**src/rtl/dac7611_pkg.sv**
```systemverilog
// DAC7611 serial interface definitions shared by the transmitter and receiver.
//   CLK_IDX/SDI_IDX/LD_IDX/CLR_IDX : bit positions of the pins on the 4-bit bus
//   DAC_DATA_W                     : DAC word width (MSB first on the wire)
//   rx_event_e / rx_event()        : per-cycle receiver action after priority resolution
package dac7611_pkg;

   localparam int CLK_IDX    = 3;
   localparam int SDI_IDX    = 2;
   localparam int LD_IDX     = 1;
   localparam int CLR_IDX    = 0;
   localparam int DAC_DATA_W = 12;
   localparam int BIT_CNT_W  = 5;

   typedef enum logic [1:0] {
      EV_NONE,
      EV_CLEAR,
      EV_LATCH,
      EV_SHIFT
   } rx_event_e;

   // CLR level beats LD fall, which beats a CLK rise; a CLK rise while LD
   // is low (or on the same cycle LD falls) is discarded.
   function automatic rx_event_e rx_event(input logic clr_n,
                                          input logic ld_fall,
                                          input logic clk_rise,
                                          input logic ld_high);
      if (!clr_n)              return EV_CLEAR;
      if (ld_fall)             return EV_LATCH;
      if (clk_rise && ld_high) return EV_SHIFT;
      return EV_NONE;
   endfunction

endpackage

```
**src/rtl/dac_rx_sync_edge.sv**
```systemverilog
// Single-line synchronizer with edge detection for an asynchronous DAC pin.
// Optional macro: DAC7611_RX_GLITCH_FILTER_EN adds a 2-sample agreement filter
// (one extra cycle of latency, single-cycle glitches are swallowed).
//   clk, reset : fabric clock, synchronous active-high reset
//   din        : asynchronous pin
//   level      : synchronized (and optionally filtered) level
//   rise, fall : one-cycle edge indications on level
module dac_rx_sync_edge (
   input  logic clk,
   input  logic reset,
   input  logic din,
   output logic level,
   output logic rise,
   output logic fall
);

   logic s1, s2, hist, filt;

   // Everything resets to the idle-high pin level so reset release is edge-free.
   always_ff @(posedge clk) begin
      if (reset) begin
         s1 <= 1'b1;
         s2 <= 1'b1;
      end else begin
         s1 <= din;
         s2 <= s1;
      end
   end

`ifdef DAC7611_RX_GLITCH_FILTER_EN
   logic s3;

   always_ff @(posedge clk) begin
      if (reset) s3 <= 1'b1;
      else       s3 <= s2;
   end

   // hist holds the last filtered value, so it doubles as the filter state.
   assign filt = (s2 == s3) ? s2 : hist;
`else
   assign filt = s2;
`endif

   always_ff @(posedge clk) begin
      if (reset) hist <= 1'b1;
      else       hist <= filt;
   end

   assign level = filt;
   assign rise  = filt & ~hist;
   assign fall  = ~filt & hist;

endmodule

```
**src/rtl/dac7611_serial_rx.sv**
```systemverilog
// Receiver for the DAC7611 4-wire serial write interface. Decodes frames into
// the code the DAC would latch, flags malformed frames and counts them.
// Optional macro: DAC7611_RX_GLITCH_FILTER_EN (see dac_rx_sync_edge).
//   clk, reset     : fabric clock, synchronous active-high reset
//   dac_signals_15 : [3]=CLK [2]=SDI [1]=LD [0]=CLR, asynchronous
//   dac_code       : last code loaded from a good frame
//   load_pulse     : one-cycle strobe when dac_code updates
//   clr_active     : registered synced CLR-low level
//   frame_err      : one-cycle strobe on LD fall with a wrong bit count
//   err_cnt        : saturating count of frame_err strobes
module dac7611_serial_rx
   import dac7611_pkg::*;
#(
   parameter int DATA_W    = DAC_DATA_W,
   parameter int ERR_CNT_W = 8
) (
   input  logic                 clk,
   input  logic                 reset,
   input  logic [3:0]           dac_signals_15,
   output logic [DATA_W-1:0]    dac_code,
   output logic                 load_pulse,
   output logic                 clr_active,
   output logic                 frame_err,
   output logic [ERR_CNT_W-1:0] err_cnt
);

   logic [3:0]           line_lvl, line_rise, line_fall;
   logic [DATA_W-1:0]    shift_reg;
   logic [BIT_CNT_W-1:0] bit_cnt;
   rx_event_e            ev;
   logic                 unused_lines;

   for (genvar i = 0; i < 4; i++) begin : g_line
      dac_rx_sync_edge u_sync (
         .clk   (clk),
         .reset (reset),
         .din   (dac_signals_15[i]),
         .level (line_lvl[i]),
         .rise  (line_rise[i]),
         .fall  (line_fall[i])
      );
   end

   assign unused_lines = ^{line_lvl[CLK_IDX], line_fall[CLK_IDX],
                           line_rise[SDI_IDX], line_fall[SDI_IDX],
                           line_rise[LD_IDX],
                           line_rise[CLR_IDX], line_fall[CLR_IDX]};

   assign ev = rx_event(line_lvl[CLR_IDX], line_fall[LD_IDX],
                        line_rise[CLK_IDX], line_lvl[LD_IDX]);

   always_ff @(posedge clk) begin
      if (reset) begin
         dac_code   <= '0;
         load_pulse <= 1'b0;
         clr_active <= 1'b0;
         frame_err  <= 1'b0;
         err_cnt    <= '0;
         shift_reg  <= '0;
         bit_cnt    <= '0;
      end else begin
         load_pulse <= 1'b0;
         frame_err  <= 1'b0;
         clr_active <= ~line_lvl[CLR_IDX];
         case (ev)
            EV_CLEAR: begin
               dac_code  <= '0;
               shift_reg <= '0;
               bit_cnt   <= '0;
            end
            EV_LATCH: begin
               bit_cnt <= '0;
               if (bit_cnt == BIT_CNT_W'(DATA_W)) begin
                  dac_code   <= shift_reg;
                  load_pulse <= 1'b1;
               end else begin
                  frame_err <= 1'b1;
                  if (err_cnt != '1) err_cnt <= err_cnt + ERR_CNT_W'(1);
               end
            end
            EV_SHIFT: begin
               shift_reg <= {shift_reg[DATA_W-2:0], line_lvl[SDI_IDX]};
               // Saturate so a runaway frame can never wrap back to a valid count.
               if (bit_cnt != '1) bit_cnt <= bit_cnt + BIT_CNT_W'(1);
            end
            default: ;
         endcase
      end
   end

endmodule
```
**config.mk**
```make
export PLATFORM = asap7
export DESIGN_NAME = dac7611_serial_rx
export DESIGN_NICKNAME = d
export VERILOG_FILES = /design/src/rtl/dac7611_pkg.sv /design/src/rtl/dac_rx_sync_edge.sv /design/src/rtl/dac7611_serial_rx.sv
export SDC_FILE = /design/constraint.sdc
export NUM_CORES = 1
export LEC_CHECK = 0
export BUFFER_PORTS_ARGS = -buffer_cell BUFx4_ASAP7_75t_R
export CAP_MARGIN = 20
export CELL_PAD_IN_SITES_DETAIL_PLACEMENT = 0
export CELL_PAD_IN_SITES_GLOBAL_PLACEMENT = 1
export CORE_MARGIN = 1
export CORE_UTILIZATION = 46
export CORNER = TC
export DETAILED_ROUTE_END_ITERATION = 8
export GPL_ROUTABILITY_DRIVEN = 0
export PLACE_DENSITY_LB_ADDON = 0.1
export SLEW_MARGIN = 5
export SYNTH_ARGS = -nofsm -noshare
export SYNTH_HDL_FRONTEND = slang
export SYNTH_SLANG_ARGS = --single-unit
```
**constraint.sdc**
```tcl
# times in ps, capacitances in fF
create_clock -name clk -period 250 [get_ports clk]
set_input_delay 50 -clock clk [delete_from_list [all_inputs] [get_ports clk]]
set_output_delay 50 -clock clk [all_outputs]
set_load 0.5 [all_outputs]
```
# ---- Yosys cells after proc, flatten, opt, wreduce, memory -nomap -nowiden
# Index checks and enable logic that the tools add are counted.
dict set report totals {
  ff_bits 50
  latch_bits 0
  ram_bits 0
  rom_bits 0
  out_inout_bits 23
  wordCells 61
  n_memories 0
}
dict set report classes {
  n_addsub 2
  mul 0
  n_div 0
  order_cmp 0
  eq_ne 8
  shift 0
  muxes 18
  n_bitwise 7
  n_reduce_logical 9
}
# op count
set op_table {}
lappend op_table {{case mux 12 bit (2 select lines)} 2}
lappend op_table {{2-to-1 mux 12 bit} 1}
lappend op_table {{2-to-1 mux 2 bit} 6}
lappend op_table {{case mux 5 bit (2 select lines)} 1}
lappend op_table {{adder 8 x 1 -> 8 bit, second input constant} 1}
lappend op_table {{inequality test 8 bit, second input constant} 1}
lappend op_table {{2-to-1 mux 1 bit} 7}
lappend op_table {{nonzero test 2 bit} 3}
lappend op_table {{adder 5 x 1 -> 5 bit, second input constant} 1}
lappend op_table {{equality test 5 x 4 -> 1 bit, second input constant} 1}
lappend op_table {{2-to-1 mux 5 bit} 1}
lappend op_table {{inequality test 5 bit, second input constant} 1}
lappend op_table {{NOT 1 bit} 5}
lappend op_table {{equality test 2 bit, second input constant} 2}
lappend op_table {{inequality test 2 bit, second input constant} 2}
lappend op_table {{AND reduction 2 bit} 2}
lappend op_table {{OR reduction 2 bit} 2}
lappend op_table {{AND reduction 3 bit} 1}
lappend op_table {{bitwise AND 1 bit} 2}
lappend op_table {{equality test 2 x 1 -> 1 bit, second input constant} 1}
lappend op_table {{logical AND 1 bit} 1}

# ---- Depth between registers and ports, before layout
# Gate-level depths: netlist of run 1.
dict set report depth {
  word_depth 13
  mapped_depth 6
}

# ---- Hierarchy
# Synthesis of run 1 repeated with hierarchy kept, for this count alone.
dict set report hier_totals {
  cells_unflattened 245
  hier_area_um2 32.426
}
# mod instances cells_each area_per_inst_um2 seq_area_each_um2
set modules_own_cells {}
lappend modules_own_cells {dac7611_serial_rx 1 205 26.419 11.664}
lappend modules_own_cells {dac_rx_sync_edge 4 10 1.502 0.875}

# ---- Worst setup path after synthesis of run 1
# Ideal clock, no wire load.
dict set report synth_timing {
  path_type {register -> register}
  from {reg err_cnt[0]}
  to {reg err_cnt[5]}
  setup_time_ps 20.8
  t_arrival_ps 209.4
  required_time_ps 229.2
  path_slack_ps 19.8
  path_stages_with_launch 5
  n_path_buf 0
  synth_period_minus_slack_ps 230.2
  path_cell_list {DFFHQNx1 -> OR5x1 -> AO21x1 -> OR5x1 -> OAI21x1}
}
dict set report synth_between {
  elab_chain_cells 2
  word_cells_on_any_way 3
  classes_between {1 x add/sub; 1 x eq/ne; 1 x reduce/logical}
}
# item line
set synth_rtl {}
lappend synth_rtl {{start, declared} dac7611_serial_rx.sv:24} ;# output logic [ERR_CNT_W-1:0] err_cnt
lappend synth_rtl {{start signal, assigned} dac7611_serial_rx.sv:78} ;# if (err_cnt != '1) err_cnt <= err_cnt + ERR_CNT_W'(1);
lappend synth_rtl {{parallel branches: the longest is 2 deep, another holds adder 8 x 1 -> 8 bit} --}
# Parallel ways; which one is timed is not known.
# A chain may end at the register's enable or synchronous reset.

# ---- Worst setup path in the final report of run 1
dict set report layout_timing {
  from {reg bit_cnt[0]}
  to {reg err_cnt[0]}
}
dict set report layout_between {
  elab_chain_cells 3
}
# item line
set layout_rtl {}
lappend layout_rtl {{start, declared} dac7611_serial_rx.sv:29} ;# logic [BIT_CNT_W-1:0] bit_cnt;
lappend layout_rtl {{start signal, assigned} dac7611_serial_rx.sv:84} ;# if (bit_cnt != '1) bit_cnt <= bit_cnt + BIT_CNT_W'(1);
lappend layout_rtl {{equality test 5 x 4 -> 1 bit} dac7611_serial_rx.sv:73} ;# if (bit_cnt == BIT_CNT_W'(DATA_W)) begin
lappend layout_rtl {{NOT 1 bit (no source line)} --}
lappend layout_rtl {{AND reduction 3 bit (no source line)} --}
# No other way between the ends.

==> results of run 1 <==
==> path summary, 6_finish.rpt <==
kind,cells after the start,slack [ps],to,startpoint
worst min register to register,1,44,g_line[3].u_sync.level$_SDFF_PP1_,g_line[3].u_sync.s1$_SDFF_PP1_
worst min-delay path,2,11,err_cnt[7]$_SDFFE_PP0P_,reset
worst max register to register,4,6,err_cnt[0]$_SDFFE_PP0P_,bit_cnt[0]$_SDFFE_PP0P_
worst max-delay path,4,6,err_cnt[0]$_SDFFE_PP0P_,bit_cnt[0]$_SDFFE_PP0P_
==> kinds of logic after synthesis <==
| logic type | Yosys count |
|---|---|
| xor gates and xnor gates | 1 |
| AOI/OAI and AO/OA | 70 |
| buffers and inverters | 64 |
| and+or+nand+nor | 67 |
| DFF | 50 |
==> stage by stage <==
step / worst slack (ps) / area, µm² / total power [W] / instances / utilization (%)
global placement: 4.75 / 38.0 / 0.000275 / 339 / 53.6
floorplan: 19.8 / 33.7 / 0.000270 / 252 / -
finish: 5.79 / 38.9 / 0.000371 / 349 / 54.8
detailed placement: 1.84 / 38.0 / 0.000275 / 339 / 53.6
CTS: 3.28 / 38.7 / 0.000374 / 348 / 54.6
global route: 0.459 / 38.9 / 0.000381 / 349 / 54.8
==> layer usage <==
metal	GRT usage [%]	wire length [µm]	vias to the layer above
M7	0	0	-
M6	0	0	0
M5	1.71	13	0
M4	2.41	50	18
M3	12.1	273	96
M2	17.5	271	1227
M1	-	-	929
==> final cells by class <==
type | count | area [µm²] | share of cell area, %
Clock buffer | 5 | 0.365 | 0.938
Clock inverter | 3 | 0.248 | 0.638
Inverter | 47 | 2.08 | 5.37
Multi-Input combinational cell | 138 | 15.4 | 39.5
Sequential cell | 50 | 14.6 | 37.6
Tap cell | 62 | 1.81 | 4.65
Timing Repair Buffer | 44 | 4.37 | 11.3
==> cell usage in the layout (no fill, tap or decap), types with 2 or more instances in the layout <==
cell type	instances
AND2x2	14
AND3x1	6
AND4x1	2
AND5x1	2
AO21x1	4
AO31x2	2
AOI211x1	3
AOI21x1	3
BUFx2	5
BUFx3	14
BUFx4	28
BUFx6f	2
DFFHQNx1	48
DFFHQNx2	2
INVx1	45
INVx2	2
INVx3	2
NAND2x1	8
NOR2x1	9
OA211x2	25
OA21x2	15
OAI21x1	3
OAI22x1	12
OR2x2	6
OR3x1	4
OR4x1	6
OR5x1	5
==> worst register-to-register path, stage delays in order (launching register included) <==
cell and delay (ps):
DFFHQNx1 72, AND3x2 40, AND2x2 54, OA31x2 47
OA21x2 21
==> report_power, final <==
part           switching, W  leakage [nW]  internal, W
logic             0.0000147          27.6   0.00000960
clock network     0.0000807         0.622    0.0000269
registers        0.00000242          11.1     0.000237
==> timing repair <==
item / 4_1_cts / 5_1_grt
hold endpoints to repair: 0 / 0
hold buffers: 0 / 0
setup buffers: 1 / 1
setup endpoints to repair: 6 / 4
resized for setup: 0 / 3
==> impl_metrics.toml, run 1 <==
[run_status]
status = "complete, no violations"

[detailed_routing]
wl_per_cell_um = 1.74
drt_iter0_markers = 59
vias = 2270
vias_per_cell = 6.50
drt_first_pass_iters = 4
drtAntennaViolNets = 0
route.detailed.drc = 0
routed_wl_um = 608

[logic_synthesis]
yosys.area_share.adder_pct = 0
synth_compound_area_share_pct = 26.1
synth-simple-area-share_pct = 19.1
async_reset_ff_share_pct = 0
yosysTopAreaCell = "DFFHQNx1"
synth_cell_types = 33
synth_comb_area_leader = "compound AO/OA/AOI/OAI gates"
ys.flop_type = "DFFHQNx1"
syn_area_per_cell_um2 = 0.134
ys_warn_count = 1
ys_seq_area_share_pct = 43.3
ys_ff_latch = 50
synth_top_area_share_pct = 43.3
netlist_area_um2 = 33.7
synth_nets = 258
yosys-top-cells-area = "DFFHQNx1 43%, OA211x2 8.7%, INVx1 6.0%"
synth-xor-area-share_pct = 0.476
syn_inst = 252
yosysMostFrequentCell = "DFFHQNx1"
synthTopCellsByCount = "50 x DFFHQNx1, 46 x INVx1, 25 x OA211x2, 15 x OA21x2, 14 x AND2x2"

[global_routing]
grt_max_degree = 35
grt_pass1_wl_um = 978
grt.total_usage_pct = 6.88
gr-total-overflow = 0
grt_pass1_vias = 2028

[timing]
hold_ws_ps = 10.9
setup_tns_ps = 0
relSlewSlack_pct = 74.3
fin_skew_ps = 6.70
rsz0062_at_grt = "false"
max_freq_ghz = 4.09
worst_slew_pin_slew_ps = 82.1
period_minus_slack_ps = 244
finalMaxSlewViolations = 0
hold_viol = 0
finalSetupViolCount = 0
min_period_over_period_pct = 97.7

[setup_path]
crit_fanout = 22
critPathCaptureType = "flop"
crit_family = "simple AND/OR/NAND/NOR gates"
path_class = "reg2reg"
required_ps = 298
worst-path-buf-inv = 0
critPathLaunchType = "flop"
slowest_delay_ps = 72
worstPathArrival_ps = 292
critPathSlowestCell = "DFFHQNx1"
crit_chain = "AND3x2 -> AND2x2 -> OA31x2 -> OA21x2"

[floorplan]
start_util_pct = 47.5
coreArea_um2 = 71.0
dieArea_um2 = 111
pin_count = 29
die_w_um = 10.6
fp-row-count = 31
fp.dieH_um = 10.6

[clocking]
insertion_delay_ps = 59
clock_sinks = 50
tritoncts = "done"
root_buffer = "BUFx2"
cts_buffers = 5
htree_levels = 2
clk_pin_slew_ps = 48
cts_buffer_depth = 2

[power]
p_leak_nw = 39.3
powerDensity_nw_per_um2 = 9550
ir_worst_vdd_uv = 2740

[final_layout]
fillCellCount = 386
final_layout_size_suffix_gt1_share_pct = 43.6
syn_to_final_growth_pct = 15.4
nNetsFinal = 292
n_antenna_cell = 0

[run]
drv_cap = 0

[worst_hold_path]
hold_path_class = "in2reg"

[place]
port_buffers = 28
dp_hpwl_um = 402
Power figures use the tool's default switching activity.
==> inputs of run 2 (changes only) <==
Settings changed: CORE_UTILIZATION 46 to 42, CTS_BUF_LIST from default to BUFx4_ASAP7_75t_R BUFx8_ASAP7_75t_R BUFx16f_ASAP7_75t_R.
Clock period 250 ps to 221 ps, I/O delays scaled along.
==> run 2 against run 1 <==
Net effect: via count rose by 3.1%; the run now ends with setup timing unresolved; die area rose by 7.7%; critical path depth did not move; critical path type is now reg2out; cell area rose by 9.5%; sequential cell count did not move; clock skew fell by 3.2 ps; global-route usage fell by 0.53 points; register-to-register slack got worse by 2 ps; combinational power rose by 44%.
==> impl_metrics.toml, run 2 (synthesis gave the netlist of run 1 again) <==
[run_status]
status = "finished, violations left"
violations = "setup timing"

[setup_path]
critPathLaunchType = "flop"
critPathCaptureType = "output pin"
critPathSlowestCell = "DFFHQNx1"
crit_fanout = 3
critPathMostFrequentCell = "BUFx6f"
rr_worst_depth = 5
slowest_delay_ps = 58
worstPathArrival_ps = 181
crit_chain = "BUFx3 -> BUFx6f -> INVx4 -> BUFx6f"
reg2reg_slack_ps = 3
worstReg2RegStart = "err_cnt[0]$_SDFFE_PP0P_"
reg2reg_to = "err_cnt[4]$_SDFFE_PP0P_"
path_class = "reg2out"
required_ps = 177

[timing]
period_minus_slack_ps = 225
fin_skew_ps = 3.54
hold_viol = 0
setup_slack_ps = -3.75
rsz0062_at_grt = "true"
finalMaxSlewViolations = 0
min_period_over_period_pct = 102
max_freq_ghz = 4.45
relSlewSlack_pct = 76.6
setup_tns_ps = -3.75
finalSetupViolCount = 1
worst_slew_pin_slew_ps = 74.8

[global_routing]
grt_pass1_vias = 2237
grt_max_degree = 36
gr-total-overflow = 0
grt.total_usage_pct = 6.35
grt_pass1_wl_um = 1010

[floorplan]
die_w_um = 11.0
start_util_pct = 43.8
pin_count = 29
coreArea_um2 = 77.0
fp-row-count = 32
fp.dieH_um = 11.0
dieArea_um2 = 120

[power]
seqPwrFrac_pct = 56.4
powerDensity_nw_per_um2 = 11300
p_leak_nw = 47.0
p_int_w = 0.000373
power_frac_clock_pct = 36.3
p_sw_w = 0.000107
combinationalPowerShare_pct = 7.3
switching_share_pct = 22.3
ir_worst_vdd_uv = 4180

[place]
place_ws_ps = -9.27
port_buffers = 28
dp.cells = 353
dp_hpwl_um = 423

[detailed_routing]
drt_iter0_markers = 47
wl_per_cell_um = 1.67
routed_wl_um = 633
m4_length_um = 37
route.detailed.drc = 0
vias = 2340
drtAntennaViolNets = 0
wl_m2_um = 270
drt_first_pass_iters = 4
wl_m3_um = 311
vias_per_cell = 6.16

[final_layout]
final_layout_size_suffix_gt1_share_pct = 50.3
nNetsFinal = 321
final_cell_mix = "50 x DFFHQNx1, 40 x INVx1, 37 x BUFx3"
mostFrequentLayoutCell = "DFFHQNx1"
post_layout_nonfiller_instances = 380
n_antenna_cell = 0
syn_to_final_growth_pct = 26.3

[worst_hold_path]
worstHoldPathCells = 2
hold_path_class = "in2reg"
holdPathEnd = "g_line[2].u_sync.s1$_SDFF_PP1_"
holdCritStartpoint = "dac_signals_15[2]"

[clocking]
holdBufCountCts = 0
clock_sinks = 50
cts_buffers = 5
root_buffer = "BUFx4"
htree_levels = 2
tritoncts = "done"
cts_buffer_depth = 2
clk_pin_slew_ps = 29
insertion_delay_ps = 58

[run]
drv_cap = 0
## run 2: cell types whose count changed in the layout (fill, tap and decap cells not counted), sizes merged
cell / change
INV: -2
BUF: +31
## run 2: timing repair
item,4_1_cts,5_1_grt
setup endpoints to repair,18,14
setup buffers,10,8
gates cloned,0,1
resized for setup,10,7
pin swaps,1,5
## run 2: how the worst max path moves through the flow
stage,to,slack [ps],from,cells after the start
floorplan,err_cnt[5]$_SDFFE_PP0P_,-8,err_cnt[0]$_SDFFE_PP0P_,4
global placement,bit_cnt[2]$_SDFFE_PP0P_,-7,bit_cnt[1]$_SDFFE_PP0P_,4
detailed placement,err_cnt[5]$_SDFFE_PP0P_,-9,err_cnt[1]$_SDFFE_PP0P_,4
CTS,err_cnt[0],-3,err_cnt[0]$_SDFFE_PP0P_,4
global route,err_cnt[0],-7,err_cnt[0]$_SDFFE_PP0P_,4
finish,err_cnt[0],-4,err_cnt[0]$_SDFFE_PP0P_,4
## run 2: critical path, delay by kind of cell (launching register included)
| family | cells | cell delay (ps) |
|---|---|---|
| buffers and inverters | 4 | 64 |
| flip-flops | 1 | 58 |
## run 2: per-stage QoR
stage / total power [W] / util [%] / area (µm²) / hold WS (ps)
6_report: 0.000480 / 55.2 / 42.5 / 12.1
3_3_place_gp: 0.000314 / 51.1 / 39.4 / 45.7
5_1_grt: 0.000492 / 55.2 / 42.5 / 8.11
3_5_place_dp: 0.000314 / 51.1 / 39.4 / 46.2
4_1_cts: 0.000482 / 53.9 / 41.5 / 11.1
2_1_floorplan: 0.000305 / - / 33.8 / 45.7
## run 2: area by class of cell
cell class                 instances  area [µm²]
timing repair buffer              73        7.26
multi-input combinational        138        15.6
clock buffer                       7        1.01
inverter                          47        2.19
sequential                        50        14.6
fill                             386        34.5
tap                               64        1.87
clock inverter                     1      0.0583
## run 2: power by group through the flow
stage	Clock [W]	Combinational, W	Sequential (W)
final	0.000174	0.0000349	0.000271
after global routing	0.000184	0.0000368	0.000271
after CTS	0.000178	0.0000334	0.000271
after detailed placement	0	0.0000316	0.000282
after global placement	0	0.0000316	0.000282
after floorplan	0	0.0000228	0.000283
## run 2: routing by layer
| metal | up-vias | global-route usage [%] |
|---|---|---|
| M7 | - | 0 |
| M6 | 0 | 0 |
| M5 | 2 | 1.62 |
| M4 | 21 | 2.06 |
| M3 | 81 | 12.8 |
| M2 | 1249 | 14.4 |
| M1 | 987 | - |
==> inputs of run 3 (changes only) <==
Settings changed: ABC_AREA from default to 1, CTS_CLUSTER_DIAMETER from default to 40.
==> run 3 against run 2 <==
Net effect: the run still ends with setup timing unresolved; largest power group unchanged; non-clock buffer count is 3 higher; synthesized cell count is 11% higher; critical endpoint is now err_cnt[3]$_SDFFE_PP0P_; combinational power is 47% higher.
==> impl_metrics.toml, run 3 <==
[detailed_routing]
wl_per_cell_um = 1.33
vias = 2266
drtAntennaViolNets = 0
route.detailed.drc = 0
drt_iter0_markers = 29
routed_wl_um = 553
drt_first_pass_iters = 2
vias_per_cell = 5.43

[clocking]
htree_levels = 2
cts_buffer_depth = 2
cts_buffers = 5
clock_sinks = 50
clk_pin_slew_ps = 28
insertion_delay_ps = 59
holdBufCountCts = 0
tritoncts = "done"
root_buffer = "BUFx4"

[logic_synthesis]
synth_cell_types = 26
ys.flop_type = "DFFHQNx1"
synth_nets = 286
ys_warn_count = 1
synth_comb_area_leader = "simple AND/OR/NAND/NOR gates"
synth_top_area_share_pct = 41.4
synthTopCellsByCount = "50 x DFFHQNx1, 50 x INVx1, 38 x NAND2x1, 27 x AOI21x1"
yosys.area_share.adder_pct = 0
synth_compound_area_share_pct = 21.0
async_reset_ff_share_pct = 0
ys_ff_latch = 50
syn_area_per_cell_um2 = 0.126
yosys-top-cells-area = "DFFHQNx1 41%, NAND2x1 9.4%, AOI21x1 9.0%"
yosysTopAreaCell = "DFFHQNx1"
netlist_area_um2 = 35.2
ys_seq_area_share_pct = 41.4
synth-simple-area-share_pct = 25.5
syn_inst = 280
synth-xor-area-share_pct = 2.28

[setup_path]
crit_chain = "BUFx6f -> NOR3x2 -> OAI21x1 -> AOI21x1 -> BUFx6f -> NAND2x2 -> AOI21x1"
critPathCaptureType = "flop"
slowest_delay_ps = 73
critPathLaunchType = "flop"
path_class = "reg2reg"
rr_worst_depth = 7
critPathSlowestCell = "DFFHQNx2"
required_ps = 265
crit_fanout = 6
critPathLaunch = "g_line[0].u_sync.level$_SDFF_PP1_"
reg2reg_to = "err_cnt[3]$_SDFFE_PP0P_"
reg2reg_slack_ps = -5
worstReg2RegStart = "g_line[0].u_sync.level$_SDFF_PP1_"
crit_end = "err_cnt[3]$_SDFFE_PP0P_"
worstPathArrival_ps = 270

[floorplan]
pin_count = 29
coreArea_um2 = 81.3
fp.dieH_um = 11.2
die_w_um = 11.2
dieArea_um2 = 124
fp-row-count = 33
start_util_pct = 43.3

[power]
combinationalPowerShare_pct = 9.9
p_sw_w = 0.000121
switching_share_pct = 23.4
seqPwrFrac_pct = 52.6
power_frac_clock_pct = 37.5
p_leak_nw = 47.3
ir_worst_vdd_uv = 3710
powerDensity_nw_per_um2 = 11400
p_int_w = 0.000396

[final_layout]
final_cell_mix = "48 x DFFHQNx1, 42 x INVx1, 40 x BUFx3"
fillCellCount = 469
regArea_um2 = 14.6
nNetsFinal = 356
multi_input_area_um2 = 17.7
mostFrequentLayoutCell = "DFFHQNx1"
n_antenna_cell = 0
syn_to_final_growth_pct = 29.2
final_layout_size_suffix_gt1_share_pct = 38.5
post_layout_nonfiller_instances = 417

[global_routing]
grt_pass1_wl_um = 935
use_m3_pct = 10.6
grt_max_degree = 20
gr-total-overflow = 0
grt_pass1_vias = 2201
use_m2_pct = 13.7
grt.total_usage_pct = 5.76
grtUsagem4_pct = 2.09
top_usage_layer = "M2"

[timing]
hold_viol = 0
setup_slack_ps = -4.91
worst_slew_pin_slew_ps = 83.8
min_period_over_period_pct = 102
setup_tns_ps = -16.9
relSlewSlack_pct = 73.8
period_minus_slack_ps = 226
rsz0062_at_grt = "true"
finalSetupViolCount = 4
max_freq_ghz = 4.43
fin_skew_ps = 3.98
finalMaxSlewViolations = 0

[place]
dp.cells = 384
dp_hpwl_um = 420
place_ws_ps = -16.0
port_buffers = 28

[run_status]
status = "finished, violations left"
violations = "setup timing"

[worst_hold_path]
hold_path_class = "in2reg"

[run]
drv_cap = 0
[run 3: changes by cell type after synthesis, sizes merged, moves of 7 or more]
| cell | previous run | this run |
|---|---|---|
| AOI21 | 3 | 27 |
| OR4 | 7 | 0 |
| AO21 | 4 | 14 |
| NAND2 | 9 | 38 |
| OAI21 | 3 | 10 |
| AO22 | 0 | 12 |
| OA211 | 25 | 0 |
| OR3 | 4 | 13 |
| OAI22 | 12 | 0 |
| OA21 | 15 | 1 |
[run 3: kinds of logic (layout without fill, tap and decap cells)]
| family | Yosys count | after routing |
|---|---|---|
| buffers and inverters | 66 | 137 |
| xor gates and xnor gates | 5 | 5 |
| AOI/OAI and AO/OA | 65 | 65 |
| DFF | 50 | 50 |
| and+or+nand+nor | 94 | 94 |
[run 3: how the worst min path moves through the flow]
| stage | slack (ps) | cells past startpoint | endpoint | start |
|---|---|---|---|---|
| 2_1_floorplan | 41 | 1 | g_line[0].u_sync.level$_SDFF_PP1_ | g_line[0].u_sync.s1$_SDFF_PP1_ |
| 3_3_place_gp | 41 | 1 | g_line[0].u_sync.level$_SDFF_PP1_ | g_line[0].u_sync.s1$_SDFF_PP1_ |
| 3_5_place_dp | 42 | 1 | g_line[0].u_sync.level$_SDFF_PP1_ | g_line[0].u_sync.s1$_SDFF_PP1_ |
| 4_1_cts | 9 | 2 | err_cnt[4]$_SDFFE_PP0P_ | reset |
| 5_1_grt | 8 | 2 | g_line[2].u_sync.s1$_SDFF_PP1_ | dac_signals_15[2] |
| 6_report | 9 | 2 | err_cnt[4]$_SDFFE_PP0P_ | reset |
[run 3: metal layers]
layer / vias to the layer above / wire, µm / part of all wire (%)
M5: 0 / 15 / 2.7
M6: 0 / 0 / 0
M2: 1179 / 260 / 47
M7: - / 0 / 0
M1: 1015 / - / -
M4: 20 / 28 / 5.1
M3: 52 / 247 / 45
[run 3: worst max-delay path: cells and delay by family (launching register included)]
| kind | cells | cell delay [ps] |
|---|---|---|
| simple gates | 2 | 26 |
| compound gates | 3 | 57 |
| flops | 1 | 73 |
| buf+inv | 2 | 53 |
[run 3: final cells by class]
type	instances	area share [%]
Clock buffer	7	2.53
Clock inverter	1	0.160
Inverter	53	5.58
Multi-Input combinational cell	164	38.8
Sequential cell	50	32.1
Tap cell	66	4.23
Timing Repair Buffer	76	16.5
[run 3: power groups by stage]
stage	sequential (W)	combinational (W)	clock, W
final	0.000272	0.0000514	0.000194
after global routing	0.000272	0.0000542	0.000203
after CTS	0.000272	0.0000494	0.000198
after detailed placement	0.000285	0.0000439	0
after global placement	0.000284	0.0000441	0
after floorplan	0.000285	0.0000314	0
[run 3: timing repair]
item,4_1_cts,5_1_grt
endpoints found under the setup margin,29,30
hold endpoints to repair,0,0
resized for setup,13,12
setup buffers,17,7
gates cloned,0,1
pin swaps,3,9
[run 3: stage by stage]
stage               power (W)  instance area, µm²  util (%)  hold slack (ps)
finish               0.000518                45.5      55.9             8.77
global route         0.000530                45.5      55.9             7.94
CTS                  0.000519                44.5      54.7             8.51
detailed placement   0.000328                41.3      50.7             42.0
global placement     0.000328                41.3      50.7             41.3
floorplan            0.000317                35.3         -             41.0
